$ cat config.mk
export PLATFORM = asap7
export DESIGN_NAME = switch4_sched
export DESIGN_NICKNAME = d
export VERILOG_FILES = /design/src/rtl/switch4_sched.sv
export SDC_FILE = /design/constraint.sdc
export NUM_CORES = 1
export LEC_CHECK = 0
export BUFFER_PORTS_ARGS = -buffer_cell BUFx3_ASAP7_75t_R
export CAP_MARGIN = 20
export CORE_ASPECT_RATIO = 0.8
export CORE_MARGIN = 2
export CORE_UTILIZATION = 67
export CORNER = BC
export CTS_CLUSTER_SIZE = 25
export DETAILED_ROUTE_END_ITERATION = 16
export MAX_ROUTING_LAYER = M5
export PLACE_DENSITY = 0.92
export SYNTH_ARGS = -nofsm -noshare
export SYNTH_HDL_FRONTEND = slang
export SYNTH_SLANG_ARGS = --single-unit
export TNS_END_PERCENT = 100
$ cat constraint.sdc
# times in ps, capacitances in fF
create_clock -name clk -period 1200 [get_ports clk]
set_input_delay 60 -clock clk [delete_from_list [all_inputs] [get_ports clk]]
set_output_delay 60 -clock clk [all_outputs]
set_load 2 [all_outputs]
$ cat src/rtl/switch4_sched.sv
// Four-lane scheduler for a two-stage XOR-permutation network.
// Each round picks the network configuration serving the most requesters, with an age-based starvation override.

module switch4_sched_lane #(
  parameter int LANE       = 0,
  parameter int STARVE_LIM = 7,
  parameter int AGE_W      = 3
) (
  input  logic             clk,
  input  logic             rst_n,
  input  logic             req,
  input  logic [1:0]       dst,
  input  logic             age_upd,
  input  logic             granted,
  output logic [3:0]       svc,
  output logic             starved,
  output logic [AGE_W-1:0] age
);
  localparam logic [1:0]       ID  = 2'(LANE);
  localparam logic [AGE_W-1:0] LIM = AGE_W'(STARVE_LIM);

  // svc[k]: this lane is requesting and is routed correctly by configuration k
  always_comb begin
    svc = '0;
    for (int k = 0; k < 4; k++)
      svc[k] = req && (dst == (ID ^ 2'(k)));
  end

  assign starved = req && (age == LIM);

  always_ff @(posedge clk or negedge rst_n) begin
    if (!rst_n)          age <= '0;
    else if (!req)       age <= '0;
    else if (age_upd) begin
      if (granted)       age <= '0;
      else if (age < LIM) age <= age + 1'b1;
    end
  end
endmodule

module switch4_sched #(
  parameter int STARVE_LIM = 7,
  parameter int AGE_W      = 3
) (
  input  logic       clk,
  input  logic       rst_n,
  input  logic [3:0] req,
  input  logic [1:0] dst0,
  input  logic [1:0] dst1,
  input  logic [1:0] dst2,
  input  logic [1:0] dst3,
  output logic       sel0,
  output logic       sel1,
  output logic [3:0] gnt,
  output logic       busy
);
  typedef enum logic [1:0] {IDLE, SETUP, XFER} state_t;

  state_t                 state, state_n;
  logic [1:0]             sel, rr_ptr, best_k, force_k, chosen, kk;
  logic [3:0]             mask, mask_n, starved;
  logic [3:0][1:0]        dst;
  logic [3:0][3:0]        svc;
  logic [3:0][2:0]        cnt;
  logic [2:0]             best_cnt;
  logic [3:0][AGE_W-1:0]  age;
  logic                   decide, any_starved;

  assign dst    = {dst3, dst2, dst1, dst0};
  assign decide = (state == IDLE) && (req != 4'b0);
  assign busy   = (state != IDLE);
  assign sel0   = sel[1];
  assign sel1   = sel[0];

  for (genvar i = 0; i < 4; i++) begin : g_lane
    switch4_sched_lane #(.LANE(i), .STARVE_LIM(STARVE_LIM), .AGE_W(AGE_W)) u_lane (
      .clk     (clk),
      .rst_n   (rst_n),
      .req     (req[i]),
      .dst     (dst[i]),
      .age_upd (state == XFER),
      .granted (gnt[i]),
      .svc     (svc[i]),
      .starved (starved[i]),
      .age     (age[i])
    );
  end

  always_comb begin
    cnt = '0;
    for (int k = 0; k < 4; k++)
      for (int i = 0; i < 4; i++)
        cnt[k] = cnt[k] + 3'(svc[i][k]);
  end

  // Strict '>' keeps the first maximum found when scanning up from rr_ptr
  always_comb begin
    best_k   = rr_ptr;
    best_cnt = cnt[rr_ptr];
    kk       = rr_ptr;
    for (int off = 1; off < 4; off++) begin
      kk = rr_ptr + 2'(off);
      if (cnt[kk] > best_cnt) begin
        best_k   = kk;
        best_cnt = cnt[kk];
      end
    end
  end

  // Downward scan so the lowest starved lane wins
  always_comb begin
    force_k = '0;
    for (int i = 3; i >= 0; i--)
      if (starved[i]) force_k = 2'(i) ^ dst[i];
  end

  assign any_starved = |starved;
  assign chosen      = any_starved ? force_k : best_k;

  always_comb begin
    mask_n = '0;
    for (int i = 0; i < 4; i++)
      mask_n[i] = svc[i][chosen];
  end

  always_ff @(posedge clk or negedge rst_n) begin
    if (!rst_n) state <= IDLE;
    else        state <= state_n;
  end

  always_comb begin
    state_n = state;
    case (state)
      IDLE:    if (decide) state_n = (chosen == sel) ? XFER : SETUP;
      SETUP:   state_n = XFER;
      XFER:    state_n = IDLE;
      default: state_n = IDLE;
    endcase
  end

  // gnt is loaded on the edge entering XFER so it is high for exactly that cycle
  always_ff @(posedge clk or negedge rst_n) begin
    if (!rst_n) begin
      sel    <= '0;
      rr_ptr <= '0;
      mask   <= '0;
      gnt    <= '0;
    end else begin
      gnt <= '0;
      if (decide) begin
        mask   <= mask_n;
        rr_ptr <= chosen + 2'd1;
        if (chosen != sel) sel <= chosen;
        else               gnt <= mask_n;
      end
      if (state == SETUP) gnt <= mask;
    end
  end
endmodule

Word-level counts from Yosys, hierarchy flattened --
Cells that the tools add are included.
Word-level totals: logic and storage cells 155, input bits 14, RAM bits 0, memories 0, memory bits (read-only) 0, latch bits 0, flip-flop bits (word level) 26
Cells by class: muxes and demuxes 48, magnitude comparators 12, bitwise logic cells 3, multipliers 0, shift-type cells 0, reduce and logical (&&, ||, !) cells 34, div/mod/pow operators 0, eq/ne operators 29, $add $sub $neg 20
Operators with widths (count):
- two-way mux 3 bit | 22
- binary-select mux 3 bit (select 2 bit) | 4
- logical AND 1 bit | 21
- two-way mux 2 bit | 10
- == test 2 bit, second input constant | 9
- < comparator 2 x 3 -> 1 bit, second input constant | 5
- adder 2 x 1 -> 3 bit | 4
- adder 3 x 1 -> 3 bit | 4
- adder 3 x 1 -> 3 bit, second input constant | 4
- == test 3 bit, second input constant | 4
- < comparator 3 bit, second input constant | 4
- two-way mux 4 bit | 3
- != test 3 x 1 -> 1 bit, second input constant | 4
- == test 2 x 1 -> 1 bit, second input constant | 5
- logical NOT 2 bit | 5
- AND reduction 2 bit | 5
- greater-than comparator 3 bit | 3
- adder 1 x 1 -> 2 bit | 4
- binary-select mux 1 bit (select 2 bit) | 4
- != test 2 x 1 -> 1 bit, second input constant | 4
- adder 2 x 1 -> 2 bit, second input constant | 2
- adder 2 bit, second input constant | 2
- two-way mux 1 bit | 4
- one-hot mux 2 bit (2 select lines) | 1
- 8 further kinds | 9

Logic depth before layout (Yosys ltp) --
Gate-level depths: netlist of the first run.
depth in word-level cells 19, depth in mapped cells 19

By module --
Synthesis of the first run repeated with hierarchy kept, for this count alone.
Unflattened totals: cells, all modules 368, area, all modules 43.478 um2
Modules (own cells, without submodules):
- switch4_sched | cells each 264, seq. area each 5.307 um2, instances 1, area each 31.172 um2
- switch4_sched_lane | cells each 26, seq. area each 1.137 um2, instances 4, area each 3.076 um2

Least setup slack after synthesis of the first run --
OpenSTA, ideal clock, no wires.
path type input-to-reg, start input req[3], end register gnt[0], stages 17, path buffers 1, library setup time 14.8 ps, data arrival time 491.7 ps, required time 1185.2 ps, slack 693.5 ps, cell sequence BUFx2 INVx1 OR3x1 FAx1 INVx1 OR4x1 OR4x1 AND5x2 OA33x2 OA31x2 NOR2x2 OA211x2 OA31x2 OA31x2 XNOR2x1 AND3x2 AO32x2
Between the ends: cells in the longest elaborated chain, start to end 16, elaborated cells on any way between the ends 39
Ends and longest elaborated chain:
- from (decl) | RTL line 47 | input logic [3:0] req,
- logical AND 1 bit | RTL line 26 | svc[k] = req && (dst == (ID ^ 2'(k)));
- adder 3 x 1 -> 3 bit | RTL line 93 | cnt[k] = cnt[k] + 3'(svc[i][k]);
- binary-select mux 3 bit (select 2 bit) (on tied branches) | RTL line 103, 105, 99
- two-way mux 3 bit (on tied branches) | RTL line 103, 105, 99
- greater-than comparator 3 bit | RTL line 103 | if (cnt[kk] > best_cnt) begin
- two-way mux 3 bit | RTL line 103
- greater-than comparator 3 bit | RTL line 103
- two-way mux 3 bit | RTL line 103
- greater-than comparator 3 bit | RTL line 103
- two-way mux 2 bit | RTL line 103
- two-way mux 2 bit | RTL line 118 | assign chosen = any_starved ? force_k : best_k;
- binary-select mux 1 bit (select 2 bit) | RTL line 123 | mask_n[i] = svc[i][chosen];
- two-way mux 1 bit (not written as such) | RTL line 123
- two-way mux 4 bit | RTL line 153 | if (chosen != sel) sel <= chosen;
- two-way mux 4 bit * | RTL line 150 | if (decide) begin
- two-way mux 4 bit * | RTL line 156 | if (state == SETUP) gnt <= mask;
- to (signal assigned) | RTL line 154 | else gnt <= mask_n;
- to (signal assigned) | RTL line 156
- to (decl) | RTL line 54 | output logic [3:0] gnt,
Mark *: on every way between the ends. The rest lies on a longest branch, timed or not. The select of a mux whose other input is x is not followed. A chain may end at the register's enable or synchronous reset.

Final worst setup path of the first run --
start register rr_ptr[0], end register gnt[0]
Between the ends: cells in the longest elaborated chain, start to end 15, elaborated cells on any way between the ends 26
Ends and longest elaborated chain:
- from (decl) | RTL line 60 | logic [1:0] sel, rr_ptr, best_k, force_k, chosen, kk;
- from (signal assigned) | RTL line 152 | rr_ptr <= chosen + 2'd1;
- adder 2 x 1 -> 2 bit | RTL line 102 | kk = rr_ptr + 2'(off);
- binary-select mux 3 bit (select 2 bit) | RTL line 103, 105
- two-way mux 3 bit (not written as such) | RTL line 103, 105
- greater-than comparator 3 bit | RTL line 103
- two-way mux 3 bit | RTL line 103
- greater-than comparator 3 bit | RTL line 103
- two-way mux 3 bit | RTL line 103
- greater-than comparator 3 bit | RTL line 103
- two-way mux 2 bit * | RTL line 103
- two-way mux 2 bit * | RTL line 118
- binary-select mux 1 bit (select 2 bit) | RTL line 123
- two-way mux 1 bit (not written as such) | RTL line 123
- two-way mux 4 bit * | RTL line 153
- two-way mux 4 bit * | RTL line 150
- two-way mux 4 bit * | RTL line 156
Marked as above.

==> metrics.md, run 1 <==
| Metric | Value |
|---|---|
| Leakage power total | between 0.02 and 0.03 uW |
| Sequential group share of total power | 15.0% |
| Root Buffer | BUFx2 |
| Final wirelength | slightly below 1000 um |
| Maximum VDD drop | around 0.0032 V |
| Post-synthesis instance area | 45.7 sq um |
| Skew-Pair Late Insertion Delay | about 38 ps |
| Required time of the critical path | 1226 ps |
| Inserted Clock Buffers | 3 |
| Post-route minimum period | 570 ps |
| Overall Power | roughly 450 uW |
| Area growth from synthesis to layout | 5.84% |
| Number of vias after detailed routing | about 3700 |
| Max-slew headroom at the worst pin | 31.4% |
| Pin slew with the least headroom to its limit | ~220 ps |
| TritonCTS clock tree | built |
| Count of H-tree levels built during CTS | 1 |
| Biggest area contributors in the synthesized netlist | DFFASRHQNx1 (22%), OA211x2 (5.1%), AND3x1 (5.0%) |
| Pin count of the biggest net entering global routing | 37 |
| Share of synthesized registers carrying an async set or reset | between 90% and 100% |
| Unrepaired setup endpoints after global routing | no |
| Worst EP arrival | just under 600 ps |
| Maximum fanout count along the critical path | 36 |
| Power per cell area | approximately 9300 nW/um^2 |
| Cts hold-fix bufs | 0 |
| I/O pins | 21 |
| Clock tree buffer depth | 2 |
| Critical path endpoint category | register |
| Number of rows in the core area | 26 |
| Number of input and output port buffers inserted | 20 |
| Gate count after technology mapping | about 370 |
| Vias in the first global route | about 3300 |
| Sw Ratio | a little under half |
| MaxCap Viol Count | 0 |
| Number of routed nets with antenna violations | 0 |
| TritonCTS sink count | 26 |
| Mapped Avg Cell Area | 0.125 sq um |
| Register clock-pin slew on the reported worst setup and hold paths | about 32 ps |
| Core region area | between 60 and 70 sq um |
| Area share of the leading cell type in the synthesized netlist | between 20% and 30% |
| Status | completed |
| Post-detailed-route via-to-cell ratio | just over 8 |
| HPWL reported at the end of detailed placement | 767 um |
| CP startpoint kind | register |
| Die outline area | around 150 sq um |
| Final count of negative-setup-slack endpoints | 0 |
| Post-route setup TNS | 0 ps |
| Worst Clk Skew | between 5 and 6 ps |
| Internal power contribution | ~240 uW |
| Worst Reg2Reg Path Length in Cells | 13 |
| GRT overflow | 0 |
| DRC violation count after routing | 0 |
| Final Hold Viols | 0 |
| Worst hold path class | in -> async |
| Number of gates resized after CTS | 0 |
| Count of warnings emitted by yosys | 1 |
| Die X-Extent | about 13 um |
| Ratio of cells with drive above 1 in the final layout | between 30% and 40% |
| Net count reported at finish | slightly above 400 |
| Cell type with the highest aggregate area in the netlist | DFFASRHQNx1 |
| Flip-flop and latch count after synthesis | 26 |
| RD Place Congestion | around 0.65 |
| Antenna diode instance count | 0 |
| Final routed wire length divided by cell count | approximately 2.2 um |
| Classification of the worst setup path | reg -> reg |
| Share of total power in the clock network | 3.8% |
| Switching power | 215 uW |
| Seq/Total Area, Yosys | 21.6% |
| First-pass iteration count of the detailed router | 3 |
| Unique masters post-synth | 46 |
| Post-CTS setup buffers | 0 |
| Maximum frequency from static timing analysis | between 1.5 and 2 GHz |
| Die height | between 10 and 15 um |
| Synth Flop Type | DFFASRHQNx1 |
| Effective utilization at floorplan | a little under three quarters |
| Share of power burned in combinational logic | between 80 and 90% |
| Max-slew violation count | 0 |
| Ranking of synthesized cells by instance count | INVx1 (42), AND3x1 (26), DFFASRHQNx1 (26) |
| Most numerous cell in the Yosys netlist | INVx1 |
| Global-route usage over all layers | between 10 and 15% |
| Post-route fraction of the period consumed by the critical path | 47.5% |
| Wire length of the first global-routing pass | around 1600 um |
| First-iteration detailed-routing DRC count | around 160 |
[cells by family after synthesis]
logic type                 after synthesis  share of synthesized area (%)
AOI/OAI and AO/OA                      116                           32.9
xor gates and xnor gates                16                           5.68
adders and majority gates                4                           1.79
DFF                                     26                           21.6
and+or+nand+nor                        137                           29.1
buffers and inverters                   67                           8.83
other                                    1                         0.0957
[cell type report]
cell class                 instances  area [sq um]
fill                             330          16.1
sequential                        26          9.86
multi-input combinational        273          31.8
tie                               26          1.14
timing repair buffer              20          1.75
inverter                          44          1.95
clock buffer                       4         0.394
tap                               52          1.52
[state kept, by name (all words and copies together), names as in the netlist]
register,count
mask,4
g_lane.u_lane.age,12
gnt,4
state,2
sel,2
rr_ptr,2
[metrics by stage]
step	hold WS, ps	instances	worst slack [ps]	util, %	cell area, sq um
after detailed placement	53.1	441	634	74.5	48.0
after global routing	20.6	445	618	75.1	48.4
after global placement	53.0	441	641	74.5	48.0
after CTS	23.2	445	640	75.1	48.4
after floorplan	43.1	392	693	-	46.8
final	23.1	445	630	75.1	48.4
[per-layer routing]
layer	up-vias	wire (um)	track usage (%)
M2	2018	337	19.0
M7	-	0	-
M6	0	0	-
M1	1345	-	-
M3	320	465	15.4
M5	0	18	1.00
M4	15	148	1.68
[power by group through the flow]
stage,combinational (uW),sequential [uW],clock (uW)
after CTS,362,66.7,17.2
after detailed placement,361,67.6,0
after global placement,355,67.2,0
after floorplan,352,54.0,0
final,366,67.4,17.1
after global routing,376,68.2,18.2
[layout by cell type, fill, tap and decap left out, types with 2 or more instances in the layout]
cell type	n
AO21x1	21
NAND3x1	3
AOI21x1	11
AND4x1	6
TIEHIx1	26
OAI21x1	10
BUFx2	3
NOR2x1	22
OA33x2	3
OR5x1	3
OR4x1	13
OA211x2	20
OAI22x1	2
DFFASRHQNx1	26
AO211x2	4
OR3x1	14
AO31x2	2
AO221x1	2
AOI221x1	3
OA22x2	3
AND3x1	26
AO32x2	4
AND2x2	12
OA21x2	18
AOI211x1	4
INVx1	42
XOR2x2	2
NOR3x1	3
OA221x2	2
FAx1	4
OA31x2	6
INVx2	2
OR2x2	6
AND5x1	3
NAND2x1	21
BUFx3	20
XNOR2x2	12
XNOR2x1	2
[path summary, 6_finish.rpt]
path | to | slack, ps | start
max | gnt[0] | 630 | rr_ptr[0]
min | sel[1] | 23 | rst_n
max reg2reg | gnt[0] | 630 | rr_ptr[0]
min reg2reg | mask[2] | 54 | mask[2]
max in group asynchronous | g_lane[1].u_lane.age[0] | 1162 | rst_n
min in group clk | g_lane[1].u_lane.age[0] | 34 | req[1]
[critical path: stages (launching register included)]
cell and delay (ps):
DFFASRHQNx1 131, INVx1 88, OA211x2 64, NOR3x1 12, OA221x2 22, OA33x2 25, OA31x2 28, NOR2x2 16
OA211x2 26, OR5x1 30, AND3x1 32, XNOR2x1 22, AND3x2 28, AO32x2 23
No activity file was read; power rests on OpenSTA's default activity.
==> run 2, diff against run 1 <==
--- a/config.mk
+++ b/config.mk
@@ -5,16 +5,17 @@
 export SDC_FILE = /design/constraint.sdc
 export NUM_CORES = 1
 export LEC_CHECK = 0
+export ABC_AREA = 1
 export BUFFER_PORTS_ARGS = -buffer_cell BUFx3_ASAP7_75t_R
 export CAP_MARGIN = 20
 export CORE_ASPECT_RATIO = 0.8
 export CORE_MARGIN = 2
-export CORE_UTILIZATION = 67
+export CORE_UTILIZATION = 57
 export CORNER = BC
 export CTS_CLUSTER_SIZE = 25
 export DETAILED_ROUTE_END_ITERATION = 16
 export MAX_ROUTING_LAYER = M5
-export PLACE_DENSITY = 0.92
+export PLACE_DENSITY = 0.84
 export SYNTH_ARGS = -nofsm -noshare
 export SYNTH_HDL_FRONTEND = slang
 export SYNTH_SLANG_ARGS = --single-unit
==> constraint.sdc (replaced) <==
# times in ps, capacitances in fF
create_clock -name clk -period 470 [get_ports clk]
set_input_delay 23.5 -clock clk [delete_from_list [all_inputs] [get_ports clk]]
set_output_delay 23.5 -clock clk [all_outputs]
set_load 2 [all_outputs]
==> run 2 against run 1 <==
Net effect: routed wire length rose by 5.1%; final cell count increased by 25%; die area up 22%; first-iteration DRC count fell by 40%; core utilization is 12 points lower.
==> metrics.md, run 2 <==
| Metric | Value |
|---|---|
| Effective utilization at floorplan | approximately 59% |
| Gate count after technology mapping | ~460 |
| Die outline area | 184 sq um |
| Net count reported at finish | ~500 |
| Number of vias after detailed routing | 3905 |
| Final count of negative-setup-slack endpoints | 0 |
| Ratio of cells with drive above 1 in the final layout | roughly 18% |
| Hold_ws | around 1.3 ps |
| Unique masters post-synth | 36 |
| Largest register by flop count | g_lane.u_lane.age |
| Area growth from synthesis to layout | 7.81% |
| Wire length of the first global-routing pass | 1680 um |
| Cell total after placement | 550 |
| Antenna diode instance count | 0 |
| TritonCTS clock tree | built |
| Ranking of synthesized cells by instance count | INVx1 (81), AOI21x1 (61), OAI21x1 (52) |
| I/O pins | 21 |
| Count of warnings emitted by yosys | 1 |
| Post-route fraction of the period consumed by the critical path | between 90 and 100% |
| Root Buffer | BUFx2 |
| RD Place Congestion | ~0.72 |
| Maximum fanout count along the critical path | 10 |
| Final routed wire length divided by cell count | approximately 1.8 um |
| DRC violation count after routing | 0 |
| Die X-Extent | approximately 15 um |
| Clock tree buffer depth | 2 |
| Worst Clk Skew | roughly 4.9 ps |
| Number of input and output port buffers inserted | 20 |
| Max-slew headroom at the worst pin | around 69% |
| MaxCap Viol Count | 0 |
| Area share of the leading cell type in the synthesized netlist | 19.0% |
| Max FFs per register | 12 |
| Synth Flop Type | DFFASRHQNx1 |
| Post-route minimum period | 438 ps |
| Worst EP arrival | between 400 and 500 ps |
| CP peak stage delay | 69 ps |
| HPWL reported at the end of detailed placement | ~870 um |
| Flip-flop and latch count after synthesis | 26 |
| Count of H-tree levels built during CTS | 1 |
| Worst hold path class | in -> async |
| Ordered cell list for the critical path | BUFx3 > INVx1 > AND3x1 > INVx1 > FAx1 > BUFx3 > NAND3x2 > AOI21x1 > OAI21x1 > NAND2x1 > NAND2x1 > INVx1 > AOI21x1 > INVx1 > OAI21x1 > INVx1 > NOR2x1 > NOR2x1 > OAI21x1 > BUFx6f > NAND3x1 > NAND2x2 > NAND2x1 > OAI22x1 |
| Crit path buf inv count | 8 |
| Flop2flop setup slack | about 60 ps |
| Global-route usage over all layers | under 10% |
| Delay-heaviest family, CP | simple AND/OR/NAND/NOR gates |
| Post-detailed-route via-to-cell ratio | 7.01 |
| Most used cell, CP | INVx1 |
| First-pass iteration count of the detailed router | 4 |
| Number of routed nets with antenna violations | 0 |
| Most common cell after layout, fill and taps aside | INVx1 |
| Number of gates resized after CTS | 0 |
| Pin slew with the least headroom to its limit | about 99 ps |
| Post-route setup TNS | 0 ps |
| Core region area | 88.6 sq um |
| Pin count of the biggest net entering global routing | 21 |
| Max-slew violation count | 0 |
| Post-route non-filler standard cell count | between 500 and 600 |
| Biggest area contributors in the synthesized netlist | DFFASRHQNx1 (19%), AOI21x1 (14%), OAI21x1 (12%) |
| CP startpoint kind | input port |
| Share of synthesized registers carrying an async set or reset | 100% |
| Vias in the first global route | approximately 3700 |
| Unrepaired setup endpoints after global routing | no |
| Critical path endpoint category | register |
| Post-synthesis instance area | roughly 52 sq um |
| Skew-Pair Late Insertion Delay | around 39 ps |
| Die height | roughly 13 um |
| Storage element area | around 9.9 sq um |
| Inserted Clock Buffers | 3 |
| Final Hold Viols | 0 |
| Mapped Avg Cell Area | 0.114 sq um |
| Area of combinational cells with multiple inputs | 36.0 sq um |
| First-iteration detailed-routing DRC count | 95 |
| GRT overflow | 0 |
| Top flop regs | g_lane.u_lane.age: 12 flops, gnt: 4 flops, mask: 4 flops |
| Final wirelength | 1020 um |
| Status | completed |
| Required time of the critical path | approximately 500 ps |
| Maximum frequency from static timing analysis | 2.28 GHz |
| Crit path depth | 24 |
| Master of the slowest instance on the critical path | FAx1 |
| Number of rows in the core area | 31 |
| Register clock-pin slew on the reported worst setup and hold paths | roughly 32 ps |
| Commonest cells after routing, fill and taps aside | INVx1 (81), AOI21x1 (61), OAI21x1 (52), NAND2x1 (38), NOR2x1 (32) |
| Classification of the worst setup path | in -> reg |
| Most numerous cell in the Yosys netlist | INVx1 |
| Worst Reg2Reg Path Length in Cells | 19 |
| Seq/Total Area, Yosys | 19.0% |
| Filler cell count in the final layout | 430 |
| Cell type with the highest aggregate area in the netlist | DFFASRHQNx1 |
| TritonCTS sink count | 26 |
[run 2: per-stage QoR]
step	worst slack [ps]	cell area (sq um)	utilization, %
2_1_floorplan	3.22	53.0	-
3_3_place_gp	5.27	55.4	62.6
3_5_place_dp	-2.56	55.4	62.6
4_1_cts	35.8	55.9	63.2
5_1_grt	13.6	55.9	63.2
6_report	31.6	55.9	63.2
[run 2: kinds of logic (layout without fill, tap and decap cells)]
| kind of cell | Yosys count | after routing | synth area share (%) |
|---|---|---|---|
| AOI/OAI and AO/OA | 154 | 154 | 33.1 |
| xor gates and xnor gates | 6 | 6 | 1.88 |
| adders and majority gates | 4 | 4 | 1.57 |
| buffers and inverters | 109 | 123 | 11.6 |
| DFF | 26 | 26 | 19.0 |
| other | 1 | 26 | 0.0843 |
| and+or+nand+nor | 156 | 156 | 32.7 |
[run 2: timing repair]
action,in CTS,in global routing
hold buffers,3,0
endpoints found under the hold margin,26,0
setup buffers,0,0
[run 2: cell type report]
cell class,count,area share [%]
clock buffers,3,0.391
clock inverters,1,0.130
inverters,85,6.85
multi-input cells,320,64.3
flip-flops and latches,26,17.6
well taps,62,3.23
tie cells,26,2.03
repair buffers,34,5.45
[run 2: worst paths after layout]
kind / endpoint / from
setup / recovery: state[1] / dst1[0]
hold / removal: state[1] / rst_n
setup reg to reg: gnt[0] / rr_ptr[0]
hold reg to reg: g_lane[3].u_lane.age[1] / g_lane[3].u_lane.age[1]
max in group asynchronous: g_lane[0].u_lane.age[0] / rst_n
min in group clk: g_lane[1].u_lane.age[2] / req[1]
[run 2: tightest hold or removal path: cells and delay by family]
family | cells | cell delay [ps]
buffers and inverters | 3 | 41
[run 2: per-layer routing]
| metal | vias to the layer above | wire (um) | track usage [%] | share of wire [%] |
|---|---|---|---|---|
| M1 | 1532 | - | - | - |
| M2 | 2111 | 386 | 17.3 | 38 |
| M3 | 241 | 470 | 13.1 | 46 |
| M4 | 21 | 135 | 1.64 | 13 |
| M5 | 0 | 24 | 0.859 | 2.4 |
| M6 | 0 | 0 | - | 0 |
| M7 | - | 0 | - | 0 |
Power of run 2 is not shown: default switching activity piles up to over one toggle a cycle in this logic, so the estimate is an artifact.
==> run 3, diff against run 2 <==
--- a/config.mk
+++ b/config.mk
@@ -15,8 +15,10 @@
 export CTS_CLUSTER_SIZE = 25
 export DETAILED_ROUTE_END_ITERATION = 16
 export MAX_ROUTING_LAYER = M5
-export PLACE_DENSITY = 0.84
+export PLACE_DENSITY = 0.81
 export SYNTH_ARGS = -nofsm -noshare
 export SYNTH_HDL_FRONTEND = slang
+export SYNTH_HIERARCHICAL = 1
+export SYNTH_MINIMUM_KEEP_SIZE = 0
 export SYNTH_SLANG_ARGS = --single-unit
 export TNS_END_PERCENT = 100
==> run 3 against run 2 <==
Net effect: maximum frequency shrank 1.8%; non-clock buffer count is 14 higher; largest cell class unchanged; register-to-register slack lost 11 ps; first-iteration DRC count increased by 6.3%; via count rose by 1.4%.
==> metrics.md, run 3 <==
| Metric | Value |
|---|---|
| Status | completed |
| Number of rows in the core area | 31 |
| Register clock-pin slew on the reported worst setup and hold paths | ~21 ps |
| Worst reg2reg path startpoint | rr_ptr[0] |
| Final count of negative-setup-slack endpoints | 0 |
| Worst hold path class | in -> async |
| Wire length of the first global-routing pass | 1720 um |
| Maximum fanout count along the critical path | 6 |
| Max FFs per register | 12 |
| DRT M2 WL | between 300 and 400 um |
| Ratio of cells with drive above 1 in the final layout | 21.7% |
| Commonest cells after routing, fill and taps aside | NAND2x1 (91), INVx1 (73), AOI21x1 (65), OAI21x1 (56), NOR2x1 (55) |
| Flop2flop setup slack | 49 ps |
| DRC violation count after routing | 0 |
| Final wirelength | a little over 1000 um |
| Master of the slowest instance on the critical path | FAx1 |
| Skew-Pair Late Insertion Delay | around 41 ps |
| Setup slack after layout | about 24 ps |
| Seq/Total Area, Yosys | 18.0% |
| Biggest area contributors in the synthesized netlist | DFFASRHQNx1 (18%), NAND2x1 (15%), AOI21x1 (14%) |
| Die height | between 10 and 15 um |
| Top flop regs | g_lane.u_lane/age: 12 flops, gnt: 4 flops, mask: 4 flops |
| Highest routed metal layer | M5 |
| TritonCTS sink count | 26 |
| Required time of the critical path | 497 ps |
| HPWL reported at the end of detailed placement | approximately 890 um |
| Die outline area | between 150 and 200 sq um |
| Share of synthesized registers carrying an async set or reset | 100% |
| CP startpoint kind | input port |
| Clock tree buffer depth | 2 |
| Vias in the first global route | just under 4000 |
| Main combinational cell family by area after synthesis | simple AND/OR/NAND/NOR gates |
| Ranking of synthesized cells by instance count | NAND2x1 (91), INVx1 (77), AOI21x1 (65) |
| Cell type with the highest aggregate area in the netlist | DFFASRHQNx1 |
| Worst reg2reg path endpoint | gnt[3] |
| Die X-Extent | about 15 um |
| Post-detailed-route via-to-cell ratio | around 6.4 |
| Final routed wire length divided by cell count | roughly 1.6 um |
| Critical path endpoint category | register |
| Max-slew headroom at the worst pin | slightly below 70% |
| Largest register by flop count | g_lane.u_lane/age |
| Synthesized-area fraction occupied by adder cells | ~1.7% |
| Worst Reg2Reg Path Length in Cells | 21 |
| Post-synthesis instance area | 54.6 sq um |
| Number of routed nets with antenna violations | 0 |
| TritonCTS clock tree | built |
| Post-route cell area | 60.5 sq um |
| Worst EP arrival | roughly 470 ps |
| Number of vias after detailed routing | 3958 |
| Gate count after technology mapping | between 400 and 500 |
| Filler cell count in the final layout | around 490 |
| Max-slew violation count | 0 |
| Most used cell, CP | OAI21x1 |
| CP peak stage delay | 57 ps |
| GRT overflow | 0 |
| Synth Flop Type | DFFASRHQNx1 |
| Unrepaired setup endpoints after global routing | no |
| Total M3 wirelength after detailed routing | about 490 um |
| Maximum frequency from static timing analysis | around 2.2 GHz |
| Post-route fraction of the period consumed by the critical path | between 90% and 100% |
| MaxCap Viol Count | 0 |
| RD Place Congestion | ~0.62 |
| Worst Clk Skew | approximately 3.0 ps |
| First-iteration detailed-routing DRC count | around 100 |
| Length of routed M4 wiring | between 90 and 100 um |
| Area post-placement | between 50 and 60 sq um |
| Unique masters post-synth | 34 |
| Final Hold Viols | 0 |
| Count of H-tree levels built during CTS | 1 |
| I/O pins | 21 |
| Number of input and output port buffers inserted | 20 |
| Area growth from synthesis to layout | 10.8% |
| Core region area | just over 90 sq um |
| Area share of the leading cell type in the synthesized netlist | between 10% and 20% |
| Count of warnings emitted by yosys | 36 |
| First-pass iteration count of the detailed router | 3 |
| Effective utilization at floorplan | between 60% and 70% |
| Pin count of the biggest net entering global routing | 20 |
| Net count reported at finish | 577 |
| Classification of the worst setup path | in -> reg |
| Fraction of synthesized cell area in xor and xnor cells | approximately 3.3% |
| Inserted Clock Buffers | 3 |
| Post-route minimum period | 446 ps |
| Antenna diode instance count | 0 |
| Most numerous cell in the Yosys netlist | NAND2x1 |
| Compound-gate portion of the synthesized area | about 30% |
| Flip-flop and latch count after synthesis | 26 |
| Pin slew with the least headroom to its limit | 99.5 ps |
| Startpoint of the most critical setup path | dst1[1] |
| Root Buffer | BUFx4 |
| Post-placement setup slack | -27.0 ps |
| Global-route usage over all layers | under 10% |
| Synthesized-area fraction occupied by and/or/nand/nor cells | 34.4% |
| Most common cell after layout, fill and taps aside | NAND2x1 |
| Capture point of the worst path | gnt[2] |
| Mapped Avg Cell Area | between 0.1 and 0.15 sq um |
-- run 3: how the worst min path moves through the flow --
stage / slack, ps / depth (start not counted) / end / from
after floorplan: 7 / 0 / g_lane[0].u_lane/age[0] / rst_n
after global placement: 29 / 1 / g_lane[3].u_lane/age[0] / rst_n
after detailed placement: 30 / 1 / g_lane[1].u_lane/age[1] / rst_n
after CTS: 3 / 3 / gnt[0] / rst_n
after global routing: 3 / 3 / state[0] / rst_n
final: 2 / 3 / g_lane[0].u_lane/age[0] / rst_n
-- run 3: per-layer routing --
| layer | up-vias | global-route usage (%) |
|---|---|---|
| M7 | - | - |
| M6 | 0 | - |
| M5 | 0 | 1.10 |
| M4 | 16 | 1.42 |
| M3 | 169 | 13.1 |
| M2 | 2141 | 16.0 |
| M1 | 1632 | - |
-- run 3: area by class of cell --
cell class | instances | area (sq um) | area share [%]
clock buffer | 4 | 0.481 | 0.795
inverter | 99 | 5.15 | 8.50
multi-input combinational | 355 | 37.8 | 62.4
sequential | 26 | 9.86 | 16.3
tap | 62 | 1.81 | 2.99
tie | 26 | 1.14 | 1.88
timing repair buffer | 48 | 4.33 | 7.15
-- run 3: what timing repair did --
action / in CTS / in global routing
endpoints found under the hold margin: 26 / 0
endpoints found under the setup margin: 0 / 10
setup buffers: 0 / 1
hold buffers: 3 / 0
resized for setup: 0 / 0
-- run 3: critical path: cells and delay by family --
kind / cells / cell delay (ps)
adder cells (fa/ha/maj): 1 / 57
AO/OA/AOI/OAI: 10 / 156
AND/OR/NAND/NOR: 9 / 140
buffers and inverters: 6 / 88
-- run 3: logic make-up (layout without fill, tap and decap cells) --
kind of cell    count (synthesis)  after routing
compound gates                143            143
simple gates                  196            196
fa+ha+maj                       5              5
flops                          26             26
xor+xnor                       11             11
buf+inv                       113            151
other cells                     5             26
-- run 3: stage by stage --
| stage | hold slack, ps | instances | setup TNS, ps | util, % |
|---|---|---|---|---|
| 6_report | 2.24 | 620 | 0 | 66.6 |
| 5_1_grt | 3.06 | 620 | 0 | 66.6 |
| 4_1_cts | 2.73 | 619 | 0 | 66.5 |
| 3_5_place_dp | 29.8 | 612 | -302 | 65.8 |
| 3_3_place_gp | 29.0 | 612 | -185 | 65.8 |
| 2_1_floorplan | 6.60 | 520 | -1.75 | - |
Power of run 3 is left out for the same reason.
